### config.mk
export PLATFORM = ihp-sg13g2
export DESIGN_NAME = alu_control
export DESIGN_NICKNAME = d
export VERILOG_FILES = /design/src/rtl/alu_control_pkg.sv /design/src/rtl/alu_control_decode.sv /design/src/rtl/alu_control.sv
export SDC_FILE = /design/constraint.sdc
export NUM_CORES = 1
export LEC_CHECK = 0
export ABC_CLOCK_PERIOD_IN_PS = 800
export BUFFER_PORTS_ARGS = -buffer_cell sg13g2_buf_4
export CORE_AREA = 30 30 93 96
export DETAILED_ROUTE_END_ITERATION = 10
export DIE_AREA = 0 0 123 126
export GPL_TIMING_DRIVEN = 0
export PLACE_DENSITY_LB_ADDON = 0.1
export SLEW_MARGIN = 20
export SYNTH_ARGS = -nofsm -noshare
export SYNTH_HDL_FRONTEND = slang
export SYNTH_HIERARCHICAL = 1
export SYNTH_SLANG_ARGS = --single-unit
### constraint.sdc
create_clock -name clk_i -period 0.8 [get_ports clk_i]
set_input_delay 0.12 -clock clk_i [delete_from_list [all_inputs] [get_ports clk_i]]
set_output_delay 0.12 -clock clk_i [all_outputs]
set_load 0.005 [all_outputs]
### src/rtl/alu_control_pkg.sv
// ============================================================================
// Module      : alu_control_pkg
// Description : ALU-control constants: ALUOp classes, opcodes, functs, ALU codes.
// Revision    : 1.0 - initial release
// ============================================================================
`default_nettype none

package alu_control_pkg;

    // Operation class from main control
    localparam logic [1:0] ALUOP_MEM = 2'b00;
    localparam logic [1:0] ALUOP_BR  = 2'b01;
    localparam logic [1:0] ALUOP_R   = 2'b10;
    localparam logic [1:0] ALUOP_I   = 2'b11;

    // R-type opcode groups
    localparam logic [3:0] OPC_R_ARITH = 4'b0000;
    localparam logic [3:0] OPC_R_LOGIC = 4'b0001;
    localparam logic [3:0] OPC_R_SHIFT = 4'b0010;

    // I-type opcodes
    localparam logic [3:0] OPC_ADDI = 4'b1001;
    localparam logic [3:0] OPC_SLTI = 4'b1010;
    localparam logic [3:0] OPC_ANDI = 4'b1011;
    localparam logic [3:0] OPC_ORI  = 4'b1100;

    localparam logic [1:0] FUNCT_0 = 2'b00;
    localparam logic [1:0] FUNCT_1 = 2'b01;
    localparam logic [1:0] FUNCT_2 = 2'b10;
    localparam logic [1:0] FUNCT_3 = 2'b11;

    typedef logic [3:0] alu_code_t;

    localparam alu_code_t ALU_AND = 4'b0000;
    localparam alu_code_t ALU_OR  = 4'b0001;
    localparam alu_code_t ALU_ADD = 4'b0010;
    localparam alu_code_t ALU_XOR = 4'b0011;
    localparam alu_code_t ALU_SLL = 4'b1000;
    localparam alu_code_t ALU_SRL = 4'b1001;
    localparam alu_code_t ALU_SUB = 4'b0110;
    localparam alu_code_t ALU_SLT = 4'b0111;
    localparam alu_code_t ALU_NOR = 4'b1100;

endpackage

`default_nettype wire

### src/rtl/alu_control_decode.sv
// ============================================================================
// Module      : alu_control_decode
// Description : Combinational ALUOp/Opcode/Funct decoder. XOR/NOR shift-group
//               extension enabled by macro ALU_CONTROL_LOGIC_EXT_EN.
// Revision    : 1.0 - initial release
// ============================================================================
`default_nettype none

module alu_control_decode
    import alu_control_pkg::*;
#(
    parameter logic [3:0] DEFAULT_CTRL = 4'b0010
) (
    input  logic [1:0] alu_op_i,
    input  logic [3:0] opcode_i,
    input  logic [1:0] funct_i,
    output logic [3:0] alu_ctrl_o,
    output logic       illegal_o
);

    alu_code_t w_code;
    logic      w_hit;

    // Opcode/Funct are only examined inside the classes that use them, so
    // unknowns on don't-care fields never reach the outputs.
    always_comb begin
        w_code = ALU_ADD;
        w_hit  = 1'b0;
        case (alu_op_i)
            ALUOP_MEM: begin w_code = ALU_ADD; w_hit = 1'b1; end
            ALUOP_BR:  begin w_code = ALU_SUB; w_hit = 1'b1; end
            ALUOP_R: begin
                case (opcode_i)
                    OPC_R_ARITH: begin
                        case (funct_i)
                            FUNCT_0: begin w_code = ALU_ADD; w_hit = 1'b1; end
                            FUNCT_1: begin w_code = ALU_SUB; w_hit = 1'b1; end
                            FUNCT_2: begin w_code = ALU_SLT; w_hit = 1'b1; end
                            default: ;
                        endcase
                    end
                    OPC_R_LOGIC: begin
                        case (funct_i)
                            FUNCT_0: begin w_code = ALU_AND; w_hit = 1'b1; end
                            FUNCT_1: begin w_code = ALU_OR;  w_hit = 1'b1; end
                            default: ;
                        endcase
                    end
                    OPC_R_SHIFT: begin
                        case (funct_i)
                            FUNCT_0: begin w_code = ALU_SLL; w_hit = 1'b1; end
                            FUNCT_1: begin w_code = ALU_SRL; w_hit = 1'b1; end
`ifdef ALU_CONTROL_LOGIC_EXT_EN
                            FUNCT_2: begin w_code = ALU_XOR; w_hit = 1'b1; end
                            FUNCT_3: begin w_code = ALU_NOR; w_hit = 1'b1; end
`endif
                            default: ;
                        endcase
                    end
                    default: ;
                endcase
            end
            ALUOP_I: begin
                case (opcode_i)
                    OPC_ADDI: begin w_code = ALU_ADD; w_hit = 1'b1; end
                    OPC_SLTI: begin w_code = ALU_SLT; w_hit = 1'b1; end
                    OPC_ANDI: begin w_code = ALU_AND; w_hit = 1'b1; end
                    OPC_ORI:  begin w_code = ALU_OR;  w_hit = 1'b1; end
                    default: ;
                endcase
            end
            default: ;
        endcase
    end

    assign alu_ctrl_o = w_hit ? w_code : DEFAULT_CTRL;
    assign illegal_o  = ~w_hit;

endmodule

`default_nettype wire

### src/rtl/alu_control.sv
// ============================================================================
// Module      : alu_control
// Description : Registered ALU-control decoder (1-cycle latency, sync reset).
//               Optional XOR/NOR extension via macro ALU_CONTROL_LOGIC_EXT_EN.
// Revision    : 1.0 - initial release
// ============================================================================
`default_nettype none

module alu_control
    import alu_control_pkg::*;
#(
    parameter logic [3:0] RESET_CTRL   = 4'b0000,
    parameter logic [3:0] DEFAULT_CTRL = 4'b0010
) (
    input  logic       clk_i,
    input  logic       rst_i,
    input  logic [1:0] alu_op_i,
    input  logic [3:0] opcode_i,
    input  logic [1:0] funct_i,
    output logic [3:0] alu_ctrl_o,
    output logic       illegal_o
);

    logic [3:0] alu_ctrl_d, alu_ctrl_q;
    logic       illegal_d,  illegal_q;

    alu_control_decode #(
        .DEFAULT_CTRL (DEFAULT_CTRL)
    ) u_decode (
        .alu_op_i   (alu_op_i),
        .opcode_i   (opcode_i),
        .funct_i    (funct_i),
        .alu_ctrl_o (alu_ctrl_d),
        .illegal_o  (illegal_d)
    );

    always_ff @(posedge clk_i) begin
        if (rst_i) begin
            alu_ctrl_q <= RESET_CTRL;
            illegal_q  <= 1'b0;
        end else begin
            alu_ctrl_q <= alu_ctrl_d;
            illegal_q  <= illegal_d;
        end
    end

    assign alu_ctrl_o = alu_ctrl_q;
    assign illegal_o  = illegal_q;

endmodule

`default_nettype wire

==> summary.txt, run 1 <==
======================================================================================================
Clock transition at the register clock pins on the worst setup and hold paths after CTS .      0.04 ns
DRC marker count from the first detailed-route iteration ................................           15
Data required time at the worst endpoint ................................................      0.83 ns
Root buffer cell ........................................................................        buf_2
RSZ-0062 raised after global routing ....................................................           no
Net count, final ........................................................................           83
Number of max-cap violations ............................................................            0
Number of buffers inserted by hold repair at cts ........................................            0
Pwr per Cell Area .......................................................................   609 nW/µm²
Residual overflow from global routing ...................................................            0
Via count of the first global-routing pass ..............................................          386
Worst hold path cell count ..............................................................            2
Clk pwr share ...........................................................................        23.2%
Number of standard cells after synthesis ................................................           50
Via count of the routed design ..........................................................          372
Post-route non-filler standard cell count ...............................................           72
Status .................................................................................. finished, final reports clean
Fill cell instance count of the final layout ............................................          305
Routed vias/inst ........................................................................         5.17
Antenna violations before repair ........................................................            0
Buffer depth of the longest clock path ..................................................            2
Data arrival at the endpoint of the critical path .......................................      0.76 ns
Fin. max-slew vios ......................................................................            0
First-pass DRT Iterations ...............................................................            3
Fraction of power spent switching nets ..................................................        18.8%
Remaining antenna violation count after routing .........................................            0
Most common library cell in the layout ignoring fill and taps ...........................        buf_4
Setup total negative slack ..............................................................         0 ns
Post-route fraction of the period consumed by the critical path .........................        90.9%
Area added between synthesis and finish .................................................        37.5%
Placed wire-length estimate after detailed placement ....................................      1.34 mm
Leakage power total .....................................................................       190 nW
Routed Metal2 length ....................................................................       796 µm
Fraction of the yosys area taken by sequential cells ....................................        34.2%
Setup crit start ........................................................................  opcode_i[0]
CP Cell Sequence ........................................................................ buf_16 > buf_4 > nand2b_2 > nor2_2 > a22oi_1 > o21ai_1 > nor2b_2
Class of the tightest hold or removal check ............................................. primary input to flop
Overall die area ........................................................................    15500 µm²
Tap cell instance count .................................................................            0
CTS HTree Levels ........................................................................            1
Slowest stage delay, CP .................................................................      0.12 ns
Synthesized area ........................................................................      717 µm²
Number of max-fanout violations in the final report .....................................            0
Number of primary I/O pins ..............................................................           15
DR WL Metal3 ............................................................................       780 µm
CTS sink cnt ............................................................................            5
Floorplan core area .....................................................................     4010 µm²
Min cycle time layout ...................................................................     0.727 ns
Destination of the worst hold path ...................................................... alu_ctrl_o[0]$_SDFF_PP0_
Yosys warning total .....................................................................            4
Buffers inserted during post-CTS setup optimization .....................................            0
Transition time at the pin with the least slew margin ...................................     0.112 ns
Slowest CP cell .........................................................................     nand2b_2
NetSw ...................................................................................       113 µW
Final setup vio count ...................................................................            0
Clock buffers created by TritonCTS ......................................................            3
Die outline width .......................................................................       123 µm
Synthesized area divided by synthesized cell count ......................................     14.3 µm²
Routed length per instance ..............................................................      21.9 µm
Kind of end point of the critical path ..................................................         flop
Startpoint Class ........................................................................ primary input
Start-to-end type of the worst setup path ............................................... primary input to flop
FMAX ....................................................................................     1.38 GHz
Post-route cell area ....................................................................      985 µm²
Number of placement rows ................................................................           17
Post-Route Hold Slack ...................................................................     0.113 ns
Antenna diode count .....................................................................            0
Relative contribution of combinational cells to total power .............................        18.8%
Largest driver fanout on the critical path ..............................................            8
Leading cell types in the layout, fill and taps excluded ................................ buf_4 (14), o21ai_1 (9), nor2b_1 (7)
Hold path startpoint ....................................................................        rst_i
Die height ..............................................................................       126 µm
Worst slew slack as a fraction of its limit .............................................        95.5%
Remaining DRCs ..........................................................................            0
Metal4 WL ...............................................................................         0 µm
Share of cells above drive strength 1 ...................................................        33.3%
Starting utilization of the core area ...................................................        17.9%
Number of cells in the design after placement ...........................................           68
Routability Congestion ..................................................................        0.482
Internal ................................................................................       487 µW
Synth unique cells ......................................................................           21
TritonCTS clock tree ....................................................................        built
Portion of total power attributed to sequential cells ...................................        58.0%
Placement Cell Area .....................................................................      942 µm²
Final number of hold-violating endpoints ................................................            0
Maximum vdd ir drop .....................................................................     0.671 mV
Wire length of the first global-routing pass ............................................      2.41 mm
Port buffer count .......................................................................           13
Flip-flop and latch count after synthesis ...............................................            5
Total routing usage reported by global routing ..........................................        1.50%
Pin count of the biggest net entering global routing ....................................            9
Total wire length after detailed routing ................................................      1.58 mm
======================================================================================================
-- state kept, by name, summed over array words and instances (netlist names) --
| signal | cells |
|---|---|
| illegal_o | 1 |
| alu_ctrl_o | 4 |
-- logic make-up after synthesis --
logic type             after synthesis  share of synthesized area (%)
AND/OR/NAND/NOR                     27                           38.0
other                                1                           1.01
buffers and inverters                4                           8.61
XOR/XNOR                             2                           4.05
AO/OA/AOI/OAI                       11                           14.2
flip-flops                           5                           34.2
-- worst max-delay path, delay by kind of cell --
family	cells	cell delay, ns
and+or+nand+nor	3	0.29
AOI/OAI and AO/OA	2	0.20
buffers and inverters	2	0.15
-- metrics by stage --
stage	utilization [%]	power, mW	setup WS (ns)
4_1_cts	24.3	0.600	0.00667
2_1_floorplan	-	0.405	0.106
6_report	24.6	0.600	0.0730
3_5_place_dp	23.5	0.463	-0.146
3_3_place_gp	23.3	0.463	0.0106
5_1_grt	24.6	0.628	0.0190
-- cells in the mapped netlist (all sizes together) --
master | number | area share [%]
dfrbpq | 5 | 34
nand2b | 2 | 3.3
nand3 | 2 | 2.5
nor4 | 1 | 3.0
nand3b | 1 | 1.8
nor2 | 3 | 4.1
o21ai | 9 | 11
nor2b | 8 | 10
and3 | 1 | 1.8
a21oi | 1 | 1.3
inv | 3 | 2.3
tiehi | 1 | 1.0
nand4 | 1 | 1.5
nor3 | 3 | 4.8
nand2 | 5 | 5.1
buf | 1 | 6.3
xor2 | 2 | 4.1
a22oi | 1 | 1.5
-- cell type report --
type | instances | area [µm²] | area share (%)
buffer | 1 | 45.4 | 4.60
clock buffer | 3 | 27.2 | 2.76
clock inverter | 1 | 5.44 | 0.552
inverter | 3 | 16.3 | 1.66
multi-input combinational | 40 | 406 | 41.3
sequential | 5 | 245 | 24.9
tie | 5 | 36.3 | 3.68
timing repair buffer | 14 | 203 | 20.6
-- what timing repair did --
item / CTS / global route
endpoints found under the hold margin: 0 / 0
resized for setup: 0 / 3
endpoints found under the setup margin: 0 / 4
-- worst max path at each step --
stage	to	slack [ns]
2_1_floorplan	alu_ctrl_o[0]$_SDFF_PP0_	0.11
3_3_place_gp	alu_ctrl_o[2]$_SDFF_PP0_	0.01
3_5_place_dp	alu_ctrl_o[0]$_SDFF_PP0_	-0.15
4_1_cts	alu_ctrl_o[0]$_SDFF_PP0_	0.007
5_1_grt	alu_ctrl_o[0]$_SDFF_PP0_	0.02
6_report	alu_ctrl_o[0]$_SDFF_PP0_	0.07
-- metal layers --
layer	part of all wire, %	up-vias	GRT usage [%]
Metal1	-	211	-
Metal2	51	161	3.44
Metal3	49	0	2.66
Metal4	0	0	0
Metal5	0	-	0
-- power by group through the flow --
stage	combinational, mW	sequential, mW	clock, mW
after detailed placement	0.111	0.352	0
final	0.113	0.348	0.139
after global routing	0.124	0.348	0.156
after CTS	0.112	0.348	0.141
after global placement	0.111	0.351	0
after floorplan	0.0532	0.352	0
(Power assumes the default switching activity.)
==> run 2: changes to the inputs <==
--- a/config.mk
+++ b/config.mk
@@ -5,9 +5,10 @@
 export SDC_FILE = /design/constraint.sdc
 export NUM_CORES = 1
 export LEC_CHECK = 0
-export ABC_CLOCK_PERIOD_IN_PS = 800
+export ABC_CLOCK_PERIOD_IN_PS = 900
 export BUFFER_PORTS_ARGS = -buffer_cell sg13g2_buf_4
 export CORE_AREA = 30 30 93 96
+export CTS_BUF_LIST = sg13g2_buf_4 sg13g2_buf_8
 export DETAILED_ROUTE_END_ITERATION = 10
 export DIE_AREA = 0 0 123 126
 export GPL_TIMING_DRIVEN = 0
==> constraint.sdc (replaced) <==
create_clock -name clk_i -period 0.9 [get_ports clk_i]
set_input_delay 0.135 -clock clk_i [delete_from_list [all_inputs] [get_ports clk_i]]
set_output_delay 0.135 -clock clk_i [all_outputs]
set_load 0.005 [all_outputs]
==> summary.txt, run 2 (synthesis gave the netlist of run 1 again) <==
======================================================================================================
Data arrival at the endpoint of the critical path .......................................      0.84 ns
Transition time at the pin with the least slew margin ...................................     0.162 ns
Maximum vdd ir drop .....................................................................     0.492 mV
Post-route cell area ....................................................................      991 µm²
Wire length of the first global-routing pass ............................................      2.41 mm
Min cycle time layout ...................................................................     0.800 ns
Post-Route Hold Slack ...................................................................     0.117 ns
Overall die area ........................................................................    15500 µm²
Routed Metal2 length ....................................................................       790 µm
Clock buffers created by TritonCTS ......................................................            3
Buffer depth of the longest clock path ..................................................            2
Kind of end point of the critical path ..................................................         flop
Number of max-fanout violations in the final report .....................................            0
Remaining antenna violation count after routing .........................................            0
Data required time at the worst endpoint ................................................      0.94 ns
Total routing usage reported by global routing ..........................................        1.50%
Largest driver fanout on the critical path ..............................................            8
Max FFs per register ....................................................................            4
Antenna diode count .....................................................................            0
Via count of the routed design ..........................................................          373
Die height ..............................................................................       126 µm
Most common library cell in the layout ignoring fill and taps ...........................        buf_4
Final setup vio count ...................................................................            0
Post-route fraction of the period consumed by the critical path .........................        88.9%
Startpoint Class ........................................................................ primary input
Remaining DRCs ..........................................................................            0
Number of resized instances in the post-cts repair step .................................            0
RSZ-0062 raised after global routing ....................................................           no
DR WL Metal3 ............................................................................       777 µm
Placement Cell Area .....................................................................      942 µm²
Floorplan core area .....................................................................     4010 µm²
TritonCTS clock tree ....................................................................        built
Status .................................................................................. finished, final reports clean
Share of cells above drive strength 1 ...................................................        30.6%
Total wire length after detailed routing ................................................      1.57 mm
Routability Congestion ..................................................................        0.482
Number of max-cap violations ............................................................            0
Metal4 WL ...............................................................................         0 µm
Util after Layout .......................................................................        24.7%
Leakage power total .....................................................................       191 nW
Class of the tightest hold or removal check ............................................. primary input to flop
Area added between synthesis and finish .................................................        38.2%
Buffers inserted during post-CTS setup optimization .....................................            0
Clock transition at the register clock pins on the worst setup and hold paths after CTS .      0.03 ns
Leading cell types in the layout, fill and taps excluded ................................ buf_4 (16), o21ai_1 (9), nor2b_1 (8)
Antenna violations before repair ........................................................            0
Tap cell instance count .................................................................            0
Routed length per instance ..............................................................      21.8 µm
Number of cells in the design after placement ...........................................           68
Post-placement setup slack ..............................................................   -0.0608 ns
Placed wire-length estimate after detailed placement ....................................      1.34 mm
Final setup margin ......................................................................     0.100 ns
Die outline width .......................................................................       123 µm
CTS HTree Levels ........................................................................            1
Worst hold path cell count ..............................................................            2
Number of placement rows ................................................................           17
Net count, final ........................................................................           83
CTS sink cnt ............................................................................            5
Setup total negative slack ..............................................................         0 ns
Routed vias/inst ........................................................................         5.18
Worst slew slack as a fraction of its limit .............................................        93.5%
Post-layout total power .................................................................       590 µW
DRC marker count from the first detailed-route iteration ................................            9
Final number of hold-violating endpoints ................................................            0
Starting utilization of the core area ...................................................        17.9%
Via count of the first global-routing pass ..............................................          386
Number of primary I/O pins ..............................................................           15
Start-to-end type of the worst setup path ............................................... primary input to flop
Fin. max-slew vios ......................................................................            0
Residual overflow from global routing ...................................................            0
Post-route non-filler standard cell count ...............................................           72
Root buffer cell ........................................................................        buf_4
Number of buffers inserted by hold repair at cts ........................................            0
Port buffer count .......................................................................           13
Pin count of the biggest net entering global routing ....................................            9
First-pass DRT Iterations ...............................................................            3
Pwr per Cell Area .......................................................................   595 nW/µm²
FMAX ....................................................................................     1.25 GHz
======================================================================================================
[run 2: changes by cell type in the layout (fill, tap and decap cells not counted)]
cell,previous run,this run
buf_2,3,0
buf_4,14,16
buf_1,0,1
nor2b_1,7,8
nor2b_2,1,0
[run 2: per-layer routing]
metal   track usage, %  part of all wire (%)  vias to the layer above
Metal4               0                     0                        0
Metal1               -                     -                      212
Metal5               0                     0                        -
Metal3            2.66                    50                        0
Metal2            3.44                    50                      161
[run 2: worst paths after layout]
check / to / start / slack, ns
worst min-delay path: alu_ctrl_o[2]$_SDFF_PP0_ / rst_i / 0.12
worst max-delay path: alu_ctrl_o[0]$_SDFF_PP0_ / opcode_i[0] / 0.1
[run 2: critical path: stages]
cell	delay, ns
buf_16	0.06
buf_1	0.14
nand2b_2	0.15
nor2_2	0.06
a22oi_1	0.09
o21ai_1	0.10
nor2b_1	0.10
[run 2: layout make-up]
| class | count | area (µm²) |
|---|---|---|
| Clock buffer | 3 | 43.5 |
| Inverter | 3 | 16.3 |
| Fill cell | 304 | 3020 |
| Sequential cell | 5 | 245 |
| Tie cell | 5 | 36.3 |
| Multi-Input combinational cell | 40 | 403 |
| Buffer | 1 | 45.4 |
| Timing Repair Buffer | 14 | 196 |
| Clock inverter | 1 | 5.44 |
[run 2: power breakdown]
group	switching, mW	internal, mW
Sequential	0.00136	0.309
Combinational	0.0435	0.0543
Clock	0.0575	0.124
==> run 3: changes to the inputs <==
--- a/config.mk
+++ b/config.mk
@@ -11,7 +11,6 @@
 export CTS_BUF_LIST = sg13g2_buf_4 sg13g2_buf_8
 export DETAILED_ROUTE_END_ITERATION = 10
 export DIE_AREA = 0 0 123 126
-export GPL_TIMING_DRIVEN = 0
 export PLACE_DENSITY_LB_ADDON = 0.1
 export SLEW_MARGIN = 20
 export SYNTH_ARGS = -nofsm -noshare
==> summary.txt, run 3 (synthesis gave the netlist of run 1 again) <==
======================================================================================================
Setup total negative slack ..............................................................         0 ns
FMAX ....................................................................................     1.52 GHz
Leakage power total .....................................................................       194 nW
First-pass DRT Iterations ...............................................................            4
Placed wire-length estimate after detailed placement ....................................      1.33 mm
CTS sink cnt ............................................................................            5
Fill cell instance count of the final layout ............................................          293
Wire length of the first global-routing pass ............................................      2.51 mm
TritonCTS clock tree ....................................................................        built
Data arrival at the endpoint of the critical path .......................................      0.70 ns
Internal ................................................................................       481 µW
Tap cell instance count .................................................................            0
Min cycle time layout ...................................................................     0.659 ns
Antenna diode count .....................................................................            0
Family with the most delay on the worst path ............................................ compound AO/OA/AOI/OAI gates
Slowest CP cell .........................................................................        buf_1
Root buffer cell ........................................................................        buf_4
Buffers inserted during post-CTS setup optimization .....................................            0
Area of combinational cells with multiple inputs ........................................      403 µm²
Largest driver fanout on the critical path ..............................................            8
Destination of the worst hold path ...................................................... alu_ctrl_o[2]$_SDFF_PP0_
Final setup vio count ...................................................................            0
Floorplan core area .....................................................................     4010 µm²
Maximum vdd ir drop .....................................................................     0.417 mV
DRC marker count from the first detailed-route iteration ................................           16
Portion of total power attributed to sequential cells ...................................        53.2%
Max FFs per register ....................................................................            4
Leading cell types in the layout, fill and taps excluded ................................ buf_4 (17), o21ai_1 (9), nor2b_1 (8)
CTS HTree Levels ........................................................................            1
Residual overflow from global routing ...................................................            0
Number of buffers inserted by hold repair at cts ........................................            0
Clk pwr share ...........................................................................        31.0%
Share of cells above drive strength 1 ...................................................        30.6%
Start-to-end type of the worst setup path ............................................... primary input to flop
Remaining DRCs ..........................................................................            0
Critical path's most frequent cell ......................................................      o21ai_1
Final setup margin ......................................................................     0.241 ns
Overall die area ........................................................................    15500 µm²
Status .................................................................................. finished, final reports clean
Buffers and inverters on the worst path .................................................            2
Clock buffers created by TritonCTS ......................................................            3
Die height ..............................................................................       126 µm
Most common library cell in the layout ignoring fill and taps ...........................        buf_4
Kind of end point of the critical path ..................................................         flop
Starting utilization of the core area ...................................................        17.9%
Via count of the first global-routing pass ..............................................          422
Remaining antenna violation count after routing .........................................            0
Number of placement rows ................................................................           17
Antenna violations before repair ........................................................            0
Stages on worst setup path ..............................................................            7
Buffer depth of the longest clock path ..................................................            2
Transition time at the pin with the least slew margin ...................................     0.115 ns
Total wire length after detailed routing ................................................      1.54 mm
CP Cell Sequence ........................................................................ buf_4 > buf_1 > o21ai_1 > nand2_1 > o21ai_1 > a21oi_1 > nor2b_1
Die outline width .......................................................................       123 µm
Startpoint Class ........................................................................ primary input
Via count of the routed design ..........................................................          373
NetSw ...................................................................................       101 µW
Fin. max-slew vios ......................................................................            0
Total routing usage reported by global routing ..........................................        1.51%
Final number of hold-violating endpoints ................................................            0
Net count, final ........................................................................           83
Pin count of the biggest net entering global routing ....................................            9
Class of the tightest hold or removal check ............................................. primary input to flop
Hold path startpoint ....................................................................        rst_i
Area added between synthesis and finish .................................................        33.9%
Number of resized instances in the post-cts repair step .................................            0
Number of max-cap violations ............................................................            0
Routability Congestion ..................................................................        0.479
Number of max-fanout violations in the final report .....................................            0
Port buffer count .......................................................................           14
Clock transition at the register clock pins on the worst setup and hold paths after CTS .      0.03 ns
Post-placement setup slack ..............................................................    0.0788 ns
Slowest stage delay, CP .................................................................      0.10 ns
Routed length per instance ..............................................................      21.4 µm
Pwr per Cell Area .......................................................................   607 nW/µm²
Routed vias/inst ........................................................................         5.18
Relative contribution of combinational cells to total power .............................        15.8%
Worst slew slack as a fraction of its limit .............................................        95.4%
Post-route fraction of the period consumed by the critical path .........................        73.2%
Worst hold path cell count ..............................................................            2
Data required time at the worst endpoint ................................................      0.94 ns
Register cell area after layout .........................................................      245 µm²
Number of primary I/O pins ..............................................................           15
Setup crit start ........................................................................  opcode_i[0]
Fraction of power spent switching nets ..................................................        17.3%
RSZ-0062 raised after global routing ....................................................           no
======================================================================================================
-- run 3: changes by cell type in the layout (fill, tap and decap cells not counted) --
cell    change
buf_16      -1
buf_4       +1
-- run 3: layer usage --
layer	track usage [%]	wire [µm]	share of wire [%]	up-vias
Metal5	0	0	0	-
Metal4	0	5	0.32	0
Metal3	2.68	744	48	2
Metal2	3.47	791	51	157
Metal1	-	-	-	214
-- run 3: layout make-up --
class | instances | area share [%]
inverter | 3 | 1.70
tie | 5 | 3.78
sequential | 5 | 25.5
multi-input combinational | 40 | 42.0
clock buffer | 3 | 4.54
timing repair buffer | 15 | 21.9
clock inverter | 1 | 0.567
-- run 3: power groups by stage --
stage	logic [mW]	registers, mW	clock network, mW
floorplan	0.0473	0.313	0
global placement	0.0945	0.312	0
detailed placement	0.0932	0.312	0
CTS	0.0934	0.310	0.186
global route	0.103	0.310	0.197
finish	0.0918	0.310	0.181
-- run 3: worst max-delay path by stage --
stage / slack, ns / end
after detailed placement: 0.08 / illegal_o$_SDFF_PP0_
after floorplan: 0.19 / alu_ctrl_o[0]$_SDFF_PP0_
after global routing: 0.16 / illegal_o$_SDFF_PP0_
final: 0.24 / illegal_o$_SDFF_PP0_
after global placement: 0.07 / illegal_o$_SDFF_PP0_
after CTS: 0.24 / illegal_o$_SDFF_PP0_
-- run 3: stage by stage --
step / utilization (%) / instances / area (µm²) / hold WS (ns) / power [mW]
after floorplan: - / 54 / 746 / 0.188 / 0.360
after global placement: 22.7 / 68 / 911 / 0.281 / 0.407
after detailed placement: 22.7 / 68 / 911 / 0.282 / 0.406
after CTS: 23.9 / 72 / 960 / 0.116 / 0.589
after global routing: 23.9 / 72 / 960 / 0.113 / 0.610
final: 23.9 / 72 / 960 / 0.117 / 0.582
